## src/rtl/mux4_vector_capture.sv

```systemverilog
// Capture buffer for mux4 test vectors.
// Samples d0..d3, s and y of a live mux4 and packs each sample into a word
// {d0,d1,d2,d3,s,y}. The words are stored in a small on-chip memory and can
// then be streamed out, in write order, over a valid/ready port.
module mux4_vector_capture #(
   parameter int W = 4,
   parameter int SW = 2,
   parameter int DEPTH = 16,
   localparam int VW = 5*W + SW,
   localparam int AW = $clog2(DEPTH)
) (
   input  logic          clk,
   input  logic          reset,
   input  logic          start,
   input  logic          stop,
   input  logic          cap_en,
   input  logic [W-1:0]  d0,
   input  logic [W-1:0]  d1,
   input  logic [W-1:0]  d2,
   input  logic [W-1:0]  d3,
   input  logic [SW-1:0] s,
   input  logic [W-1:0]  y,
   input  logic          dump,
   output logic          rd_valid,
   input  logic          rd_ready,
   output logic [VW-1:0] rd_data,
   output logic [AW:0]   count,
   output logic          busy,
   output logic          full,
   output logic          overflow
);

   typedef enum logic [1:0] {
      IDLE,
      CAPTURE,
      DONE,
      READ
   } state_t;

   localparam logic [AW:0]   CountZero  = '0;
   localparam logic [AW:0]   CountOne   = (AW+1)'(1);
   localparam logic [AW:0]   CountLast  = (AW+1)'(DEPTH - 1);
   localparam logic [AW:0]   CountFull  = (AW+1)'(DEPTH);
   localparam logic [AW-1:0] PtrZero    = '0;
   localparam logic [AW-1:0] PtrOne     = AW'(1);

   state_t          state_q, state_d;
   logic [AW:0]     count_q, count_d;
   logic [AW-1:0]   wrPtr_q, wrPtr_d;
   logic [AW-1:0]   rdPtr_q, rdPtr_d;
   logic            full_q, full_d;
   logic            overflow_q, overflow_d;
   logic            rdValid_q, rdValid_d;
   logic [VW-1:0]   rdData_q, rdData_d;

   logic [VW-1:0]   mem [DEPTH];
   logic            memWe;
   logic [VW-1:0]   memWrData;
   logic [AW-1:0]   rdPtrNext;

   assign memWrData = {d0, d1, d2, d3, s, y};
   assign rdPtrNext = rdPtr_q + PtrOne;

   // Next-state and datapath decisions; everything holds unless a state acts on it.
   // The read word is preloaded into rdData_d so rd_data is registered and only
   // changes on an accepted handshake, which keeps it stable while stalled.
   always_comb begin
      state_d    = state_q;
      count_d    = count_q;
      wrPtr_d    = wrPtr_q;
      rdPtr_d    = rdPtr_q;
      full_d     = full_q;
      overflow_d = overflow_q;
      rdValid_d  = rdValid_q;
      rdData_d   = rdData_q;
      memWe      = 1'b0;

      case (state_q)
         IDLE: begin
            if (start) begin
               state_d    = CAPTURE;
               count_d    = CountZero;
               wrPtr_d    = PtrZero;
               overflow_d = 1'b0;
               full_d     = 1'b0;
            end else if (dump && (count_q != CountZero)) begin
               state_d   = READ;
               rdPtr_d   = PtrZero;
               rdValid_d = 1'b1;
               rdData_d  = mem[PtrZero];
            end
         end

         CAPTURE: begin
            if (start) begin
               count_d    = CountZero;
               wrPtr_d    = PtrZero;
               overflow_d = 1'b0;
               full_d     = 1'b0;
            end else begin
               if (cap_en && (count_q != CountFull)) begin
                  memWe   = 1'b1;
                  wrPtr_d = wrPtr_q + PtrOne;
                  count_d = count_q + CountOne;
                  if (count_q == CountLast) begin
                     state_d = DONE;
                     full_d  = 1'b1;
                  end
               end
               if (stop) begin
                  state_d = DONE;
               end
            end
         end

         DONE: begin
            if (start) begin
               state_d    = CAPTURE;
               count_d    = CountZero;
               wrPtr_d    = PtrZero;
               overflow_d = 1'b0;
               full_d     = 1'b0;
            end else begin
               if (cap_en && full_q) begin
                  overflow_d = 1'b1;
               end
               if (dump && (count_q != CountZero)) begin
                  state_d   = READ;
                  rdPtr_d   = PtrZero;
                  rdValid_d = 1'b1;
                  rdData_d  = mem[PtrZero];
               end
            end
         end

         READ: begin
            if (rdValid_q && rd_ready) begin
               if (({1'b0, rdPtr_q} + CountOne) == count_q) begin
                  state_d   = DONE;
                  rdValid_d = 1'b0;
               end else begin
                  rdPtr_d  = rdPtrNext;
                  rdData_d = mem[rdPtrNext];
               end
            end
         end

         default: begin
            state_d = IDLE;
         end
      endcase
   end

   // State and control registers; reset aborts any capture or read at once.
   always_ff @(posedge clk or posedge reset) begin
      if (reset) begin
         state_q    <= IDLE;
         count_q    <= CountZero;
         wrPtr_q    <= PtrZero;
         rdPtr_q    <= PtrZero;
         full_q     <= 1'b0;
         overflow_q <= 1'b0;
         rdValid_q  <= 1'b0;
         rdData_q   <= '0;
      end else begin
         state_q    <= state_d;
         count_q    <= count_d;
         wrPtr_q    <= wrPtr_d;
         rdPtr_q    <= rdPtr_d;
         full_q     <= full_d;
         overflow_q <= overflow_d;
         rdValid_q  <= rdValid_d;
         rdData_q   <= rdData_d;
      end
   end

   // Vector memory; contents are left undefined by reset since count guards reads.
   always_ff @(posedge clk) begin
      if (memWe) begin
         mem[wrPtr_q] <= memWrData;
      end
   end

   assign rd_valid = rdValid_q;
   assign rd_data  = rdData_q;
   assign count    = count_q;
   assign full     = full_q;
   assign overflow = overflow_q;
   assign busy     = (state_q == CAPTURE) || (state_q == READ);

endmodule

```

## config.mk

```make
export PLATFORM = ihp-sg13g2
export DESIGN_NAME = mux4_vector_capture
export DESIGN_NICKNAME = d
export VERILOG_FILES = /design/src/rtl/mux4_vector_capture.sv
export SDC_FILE = /design/constraint.sdc
export NUM_CORES = 1
export LEC_CHECK = 0
export ABC_AREA = 0
export ABC_CLOCK_PERIOD_IN_PS = 1600
export BUFFER_PORTS_ARGS = -buffer_cell sg13g2_buf_2
export CORE_ASPECT_RATIO = 0.75
export CORE_MARGIN = 20
export CORE_UTILIZATION = 45
export DETAILED_ROUTE_END_ITERATION = 10
export SLEW_MARGIN = 10
export SYNTH_ARGS = -nofsm -noshare
export SYNTH_HDL_FRONTEND = slang
export SYNTH_SLANG_ARGS = --single-unit
```

## constraint.sdc

```tcl
create_clock -name clk -period 1.6 [get_ports clk]
set_input_delay 0.16 -clock clk [delete_from_list [all_inputs] [get_ports clk]]
set_output_delay 0.16 -clock clk [all_outputs]
set_load 0.01 [all_outputs]
```

==> results.toml, run 1 <==
[synthesis]
netlist_instances = 1328
avgSynthCellArea_um2 = 26.3
synth_top_area_share_pct = 54.9
synth.distinct_cells = 36
synth-main-ff-cell = "dfrbpq_1"
ys_ff_latch = 392
yosys.area.top_type = "dfrbpq_1"
yosysWarnings = 1
syn_area_um2 = 35000
yosys.cell_count.top_type = "mux2_1"
ys_top_cells_by_count = "mux2_1, dfrbpq_1, inv_1"
synth_seq_area_share_pct = 54.9
synth_area_leaders = "dfrbpq_1, mux2_1, mux4_1"

[global_route]
antenna_found_initial = 0
grt_pass1_vias = 12466
grt_first_pass_wirelength_mm = 92.9
grt_max_degree = 9
grt-ovfl-total = 0
track_usage_pct = 7.81

[pwr]
combPwrFrac_pct = 20.8
powerDensity_nw_per_um2 = 745
clkPwrFrac_pct = 29.0
netSwitchingPower_mw = 6.06
p_leak_nw = 2510
power_mw = 30.6
vdd_ir_drop_max_mv = 16.9
p_sw_share_pct = 19.8
internal_power_mw = 24.5
p_seq_share_pct = 50.3

[floorplanning]
core_um2 = 76600
die_y_um = 281
dieWidth_um = 362
rows = 63
dieArea_um2 = 102000
n_tap_cell = 0
initial_core_util_pct = 45.6
boundaryPins = 60

[worst_setup_path]
endpoint_kind = "register"
r2r.worst_path.cells = 9
cp.depth = 9
crit_fanout = 6
crit_type = "register to register"
r2r_start = "count[0]"
crit_end = "mem[8][8]"
r2r-end = "mem[8][8]"
slowest_delay_ns = 0.22
crit_family = "buffers and inverters"
r2r_slack_ns = 0.05
critPathBufInv = 4
cp_slowest_cell = "or4_1"
cp_cell_sequence = "or4_1 -> o21ai_1 -> buf_1 -> or4_1 -> buf_1 -> nor2_2 -> buf_8 -> buf_2 -> mux2_1"
crit_start = "count[0]"
cp_data_arrival_time_ns = 1.71
cp.required_ns = 1.76
cp-start-kind = "register"

[sta]
tns_ns = 0
fin_worst_skew_ns = 0.00611
layout_setup_ws_ns = 0.0497
fanout_violations = 0
holdWs_ns = 0.0952
setup_viol = 0
max_freq_mhz = 645
fin_crit_ns = 1.55
drv_slew = 0
relSlewSlack_pct = 85.8
tightest_slew_ns = 0.357
fin_crit_sh_pct = 96.9
hold_violations = 0

[clock_tree]
cts_buffer_depth = 3
clkSinkCount = 392
cts_made_buffers = 58
clk_pin_slew_ns = 0.02
htree_levels = 3
cts_root_buffer = "buf_16"
cts_tree = "done"
clkLatencyLatePin_ns = 0.29

[route]
wl_per_cell_um = 32.9
drt-total-wl_mm = 61.3
drtIter0Drc = 378
viasPerCell = 5.87
antenna_left = 0
drt_pass1_iterations = 4
vias = 10960
drc = 0

[min_path]
hp-start = "d2[2]"
min_path_type = "input pin to register"
hold_depth = 2

[finish]
fin_nets = 1891
diodes = 0
syn2layout_area_growth_pct = 17.4
drive_gt1_share_pct = 13.7
fin_util_pct = 53.6

[status]
status = "finished clean"

[placed_design]
gp_congestion = 0.476
pre_cts_ws_ns = -0.134
dp_hpwl_mm = 45.8
port_buffers = 59

[flow_run]
drv_cap = 0
## power groups by stage
stage                     clock [mW]  sequential [mW]  combinational, mW
after floorplan                    0             15.3               4.90
after global placement             0             15.5               6.29
after detailed placement           0             15.5               6.35
after CTS                       8.92             15.4               6.39
after global routing            9.25             15.5               6.80
final                           8.86             15.4               6.36
## through the flow
step	instance area [µm²]	std cells
2_1_floorplan	37500	1679
6_report	41000	1867
3_5_place_dp	37900	1792
3_3_place_gp	37900	1792
4_1_cts	40900	1863
5_1_grt	41000	1867
## logic make-up (layout without fill, tap and decap cells)
family | Yosys count | in the layout | share of synthesized area (%)
multiplexers | 515 | 515 | 31.8
flip-flops | 392 | 392 | 54.9
buffers and inverters | 256 | 444 | 8.55
AND/OR/NAND/NOR | 108 | 108 | 2.77
AO/OA/AOI/OAI | 51 | 51 | 1.77
XOR/XNOR | 5 | 5 | 0.208
other | 1 | 352 | 0.0208
## area by class of cell
type,count,area (µm²)
Clock buffer,65,2950
Fill cell,3906,35500
Inverter,101,552
Multi-Input combinational cell,679,12800
Sequential cell,392,19200
Tie cell,352,2550
Timing Repair Buffer,278,3000
## metal layers
layer | GRT usage [%] | up-vias | wire, µm
Metal1 | - | 5819 | -
Metal2 | 16.8 | 5070 | 29600
Metal3 | 14.6 | 71 | 31400
Metal4 | 0 | 0 | 374
Metal5 | 0 | - | 0
## flip-flops by register name (all words and copies together) (netlist names)
name	flops
rdPtr_q	4
full	1
mem	352
rd_data	22
wrPtr_q	4
count	5
state_q	2
overflow	1
rd_valid	1
## how the worst min path moves through the flow
stage,endpoint,slack [ns]
2_1_floorplan,full,0.30
3_3_place_gp,full,0.29
3_5_place_dp,full,0.29
4_1_cts,mem[14][4],0.04
5_1_grt,mem[12][10],0.06
6_report,mem[12][12],0.1
## layout by cell type (no fill, tap or decap), types with 4 or more instances in the layout
cell | Yosys | final
buf_1 | 56 | 106
buf_2 | 31 | 108
nor2_1 | 42 | 40
tiehi | 1 | 352
a21o_1 | 5 | 5
dfrbpq_1 | 392 | 390
nor2_2 | 5 | 7
nand2b_1 | 4 | 4
nand3_1 | 7 | 7
buf_16 | 15 | 67
nor2b_1 | 6 | 4
nor3_1 | 6 | 6
a21oi_1 | 8 | 7
a221oi_1 | 23 | 23
inv_1 | 100 | 100
mux4_1 | 88 | 88
nand2_1 | 10 | 10
o21ai_1 | 9 | 9
buf_8 | 33 | 29
buf_4 | 20 | 33
a22oi_1 | 5 | 5
and2_1 | 8 | 8
mux2_1 | 427 | 426
nand4_1 | 5 | 5
## timing repair
action | CTS | global route
pin swaps | 4 | 2
hold endpoints to repair | 0 | 0
setup buffers | 6 | 4
hold buffers | 0 | 0
endpoints found under the setup margin | 57 | 204
resized for setup | 5 | 20
## worst register-to-register path, stage by stage, from the launching register on
cell      delay [ns]
dfrbpq_1        0.18
or4_1           0.22
o21ai_1         0.21
buf_1           0.14
or4_1           0.14
buf_1           0.13
nor2_2          0.05
buf_8           0.09
buf_2           0.13
mux2_1          0.16
Power figures use the tool's default switching activity.
==> run 2: changes to the inputs <==
CORE_UTILIZATION = 61   (was 45)
CTS_CLUSTER_SIZE = 6   (was default)
PLACE_DENSITY = 0.82   (was default)
==> run 2 against run 1 <==
  * The flow now finishes with violations (max-fanout violations)
  * Clock-buffer cell count up 32
  * Worst setup slack lost 0.0034 ns
  * Global-route usage is 2.8 points higher
  * Fmax down 0.22%
  * Combinational power is 2% higher
  * First-iteration DRC count up 39%
  * Sequential share of layout area fell by 1.5 points
  * Critical path depth is 1 lower
  * Clock skew increased by 0.0025 ns
  * Power increased by 12%
  * Wire length grew 4.3%
  * Clock power is 39% higher
  * Critical path type unchanged
  * Highest routed layer is now Metal5
==> results.toml, run 2 (synthesis results as in run 1) <==
[status]
status = "finished with violations"
violations = "max-fanout violations"

[pwr]
vdd_ir_drop_max_mv = 12.2
clkPwrFrac_pct = 35.9
netSwitchingPower_mw = 6.79
p_seq_share_pct = 45.1
power_mw = 34.2
p_sw_share_pct = 19.9
powerDensity_nw_per_um2 = 806
combPwrFrac_pct = 19.0
p_leak_nw = 1250
internal_power_mw = 27.4

[worst_setup_path]
crit_type = "register to register"
crit_end = "mem[8][10]"
endpoint_kind = "register"
r2r-end = "mem[8][10]"
cp.required_ns = 1.88
cp-start-kind = "register"
r2r_slack_ns = 0.05
r2r.worst_path.cells = 8
r2r_start = "count[1]"
crit_start = "count[1]"
cp_data_arrival_time_ns = 1.84
crit_fanout = 8

[global_route]
grt_first_pass_wirelength_mm = 96.3
antenna_found_initial = 0
grt_max_degree = 17
grt_pass1_vias = 12684
grt-ovfl-total = 0
track_usage_pct = 10.6

[finish]
mostFrequentLayoutCell = "mux2_1"
syn2layout_area_growth_pct = 21.4
largest_reg_flops = 352
diodes = 0
drive_gt1_share_pct = 14.2
final_cells = 1889
final_cell_mix = "mux2_1, dfrbpq_1, tiehi"
fin_nets = 1905
regMostFlops = "mem"

[route]
antenna_left = 0
drt-total-wl_mm = 64.0
wl_per_cell_um = 33.9
drc = 0
drtIter0Drc = 526
drt_pass1_iterations = 4
vias = 11496
viasPerCell = 6.09

[placed_design]
dp_hpwl_mm = 43.3
port_buffers = 59
gp_congestion = 0.482
dp.cells = 1768

[floorplanning]
rows = 54
dieWidth_um = 316
core_um2 = 56300
boundaryPins = 60
dieArea_um2 = 78300
n_tap_cell = 0
die_y_um = 247
initial_core_util_pct = 62.1

[sta]
relSlewSlack_pct = 84.4
tightest_slew_ns = 0.390
fin_crit_ns = 1.55
hold_violations = 0
fin_worst_skew_ns = 0.00865
tns_ns = 0
fin_crit_sh_pct = 97.1
fanout_violations = 1
drv_slew = 0
max_freq_mhz = 644
setup_viol = 0

[clock_tree]
cts_made_buffers = 83
cts_buffer_depth = 3
clkSinkCount = 392
cts_tree = "done"
clk_pin_slew_ns = 0.02
htree_levels = 4
cts_root_buffer = "buf_8"
clkLatencyLatePin_ns = 0.40

[min_path]
min_path_type = "input pin to register"

[flow_run]
drv_cap = 0
run 2: changes by cell type in the layout (fill, tap and decap cells not counted), sizes merged:
cell and change:
inv +1, dlygate4sd3 +19, buf +2
run 2: timing repair:
action | CTS | global route
setup endpoints to repair | 2 | 151
hold buffers | 19 | 0
pin swaps | 0 | 2
hold endpoints to repair | 47 | 0
setup buffers | 0 | 4
gates resized for setup | 2 | 26
run 2: worst min path at each step:
stage / from / to / slack, ns / cells past startpoint
2_1_floorplan: full / full / 0.30 / 2
3_3_place_gp: full / full / 0.28 / 2
3_5_place_dp: full / full / 0.29 / 2
4_1_cts: dump / state_q[0] / 0.007 / 4
5_1_grt: dump / state_q[0] / 0.02 / 4
6_report: dump / state_q[0] / 0.06 / 4
run 2: area by class of cell:
type / instances / area [µm²]
Timing Repair Buffer: 267 / 2960
Clock buffer: 97 / 4380
Clock inverter: 1 / 10.9
Fill cell: 2001 / 13900
Sequential cell: 392 / 19200
Inverter: 101 / 552
Multi-Input combinational cell: 679 / 12800
Tie cell: 352 / 2550
run 2: through the flow:
step	hold slack, ns	cell area [µm²]	util (%)	setup WS (ns)
6_report	0.0559	42400	75.3	0.0464
3_3_place_gp	0.284	37600	66.7	0.0239
2_1_floorplan	0.296	37500	-	0.290
5_1_grt	0.0214	42400	75.3	-0.0181
3_5_place_dp	0.294	37600	66.7	0.0160
4_1_cts	0.00747	42300	75.1	0.0115
run 2: critical path, stage by stage (launching register included):
cell and delay (ns):
dfrbpq_1 0.27, or4_1 0.17, o21ai_1 0.06, buf_2 0.10, or4_1 0.25, nor2_2 0.10, buf_8 0.12, buf_2 0.17
mux2_1 0.19
run 2: routing by layer:
layer / vias up / global-route usage, % / wire length [µm] / part of all wire, %
Metal1: 5861 / - / - / -
Metal2: 5428 / 24.5 / 32800 / 51
Metal3: 203 / 18.2 / 29800 / 47
Metal4: 4 / 0.173 / 1310 / 2.0
Metal5: - / 0 / 20 / 0.031
run 2: power groups by stage:
stage                     Combinational (mW)  Sequential (mW)  Clock [mW]
after global placement                  6.13             15.4           0
after global routing                    6.87             15.5        12.7
after CTS                               6.33             15.4        12.3
after detailed placement                6.22             15.5           0
after floorplan                         4.90             15.3           0
final                                   6.50             15.4        12.3
==> run 3: changes to the inputs <==
PLACE_DENSITY = default   (was 0.82)
PLACE_DENSITY_LB_ADDON = 0.2   (was default)
==> run 3 against run 2 <==
  * The flow still finishes with violations (max-fanout violations)
  * Sequential power is essentially flat
  * Critical path depth is the same
  * Fmax grew 2.0%
  * Combinational power shrank 0.9%
  * Wire length is essentially flat
  * Power shrank 0.29%
  * Core utilization grew 0.85 points
  * First-iteration DRC count shrank 4.0%
  * Worst setup slack gained 0.031 ns
  * Cell area grew 1.1%
  * Critical endpoint is now rd_data[13]
  * Highest routed layer unchanged
==> results.toml, run 3 (synthesis results as in run 1) <==
[finish]
fin_nets = 1924
largest_reg_flops = 352
diodes = 0
final_cell_mix = "mux2_1, dfrbpq_1, tiehi"
drive_gt1_share_pct = 14.6
mostFrequentLayoutCell = "mux2_1"
final_cells = 1908
syn2layout_area_growth_pct = 22.7
regMostFlops = "mem"

[route]
drt-metal2-wl_mm = 31.6
drc = 0
drt_pass1_iterations = 4
antenna_left = 0
drtIter0Drc = 505
vias = 11480
wl_per_cell_um = 33.5
viasPerCell = 6.02
wl_metal4_um = 876
drt-total-wl_mm = 64.0
wl_metal3_mm = 31.4
top_layer = "Metal5"

[sta]
holdWs_ns = 0.0375
rsz0062_at_grt = "yes"
fin_worst_skew_ns = 0.00846
setup_viol = 0
drv_slew = 0
hold_violations = 0
relSlewSlack_pct = 81.5
tightest_slew_ns = 0.463
fin_crit_ns = 1.52
fanout_violations = 1
max_freq_mhz = 657
fin_crit_sh_pct = 95.2

[global_route]
track_usage_pct = 10.7
grt_pass1_vias = 12731
grt_max_degree = 17
antenna_found_initial = 0
grt_first_pass_wirelength_mm = 97.1
grt-ovfl-total = 0

[placed_design]
dp.cells = 1784
port_buffers = 59
dp_hpwl_mm = 45.4
gp_congestion = 0.477

[worst_setup_path]
crit_start = "rdPtr_q[0]"
cp-start-kind = "register"
r2r-end = "rd_data[13]"
r2r.worst_path.cells = 8
cp_cell_sequence = "buf_2 -> nor2b_1 -> a22oi_1 -> a221oi_1 -> a21oi_2 -> buf_4 -> buf_8 -> mux2_1"
crit_fanout = 8
endpoint_kind = "register"
cp_data_arrival_time_ns = 1.80
r2r_start = "rdPtr_q[0]"
cp_slowest_cell = "dfrbpq_1"
crit_type = "register to register"
r2r_slack_ns = 0.08
slowest_delay_ns = 0.23
cp.required_ns = 1.88

[clock_tree]
cts_root_buffer = "buf_8"
htree_levels = 4
clk_pin_slew_ns = 0.02
cts_tree = "done"
cts_made_buffers = 83
clkSinkCount = 392
cts_buffer_depth = 3
clkLatencyLatePin_ns = 0.40

[floorplanning]
dieArea_um2 = 78300
boundaryPins = 60
initial_core_util_pct = 62.1
die_y_um = 247
dieWidth_um = 316
n_tap_cell = 0
core_um2 = 56300
rows = 54

[min_path]
hold_depth = 2
min_path_type = "input pin to register"
min_to = "mem[14][17]"
hp-start = "d1[3]"

[status]
violations = "max-fanout violations"
status = "finished with violations"

[pwr]
p_leak_nw = 1230
powerDensity_nw_per_um2 = 794
vdd_ir_drop_max_mv = 22.5

[flow_run]
drv_cap = 0
==> run 3: cell types whose count changed in the layout (fill, tap and decap cells not counted), moves of 2 or more <==
| cell | delta |
|---|---|
| buf_1 | +9 |
| buf_8 | +12 |
| buf_16 | +4 |
| dlygate4sd3_1 | +2 |
| nor2_2 | +3 |
| buf_2 | -4 |
| nor2_1 | -3 |
| buf_4 | -4 |
==> run 3: per-layer routing <==
metal   up-vias  track usage [%]
Metal2     5396             24.1
Metal3      160             19.2
Metal5        -                0
Metal1     5914                -
Metal4       10           0.0162
==> run 3: how the worst max path moves through the flow <==
stage                       end  slack, ns
floorplan           rd_data[10]       0.29
global placement    rd_data[13]      -0.05
detailed placement  rd_data[13]      -0.10
CTS                 rd_data[13]      -0.03
global route         rd_data[6]     -0.005
finish              rd_data[13]       0.08
==> run 3: power by group <==
group | switching (mW) | internal, mW
registers | 0.536 | 14.9
logic | 2.68 | 3.76
clock network | 3.51 | 8.73
total | 6.73 | 27.3
==> run 3: area by class of cell <==
class / instances / area [µm²]
clock buffer: 97 / 4380
clock inverter: 1 / 10.9
fill: 1998 / 13400
inverter: 101 / 552
multi-input combinational: 679 / 12800
sequential: 392 / 19200
tie: 352 / 2550
timing repair buffer: 286 / 3430
==> run 3: worst max-delay path: cells and delay by family (launching register included) <==
family,cells,cell delay [ns]
compound gates,3,0.47
buf+inv,3,0.38
simple gates,1,0.17
mux,1,0.14
flops,1,0.23
==> run 3: stage by stage <==
stage | TNS [ns] | setup WS, ns | util (%) | total power, mW | instance area, µm²
5_1_grt | -0.00900 | -0.00519 | 76.2 | 35.0 | 42900
3_5_place_dp | -0.221 | -0.103 | 67.5 | 21.7 | 38000
3_3_place_gp | -0.0721 | -0.0545 | 67.5 | 21.6 | 38000
2_1_floorplan | 0 | 0.290 | - | 20.2 | 37500
4_1_cts | -0.0317 | -0.0317 | 76.0 | 34.0 | 42800
6_report | 0 | 0.0772 | 76.2 | 34.1 | 42900
==> run 3: repair_timing <==
action	CTS	global route
endpoints found under the hold margin	47	0
endpoints found under the setup margin	21	156
setup buffers	3	2
resized for setup	3	22
hold buffers	21	0
pin swaps	1	2
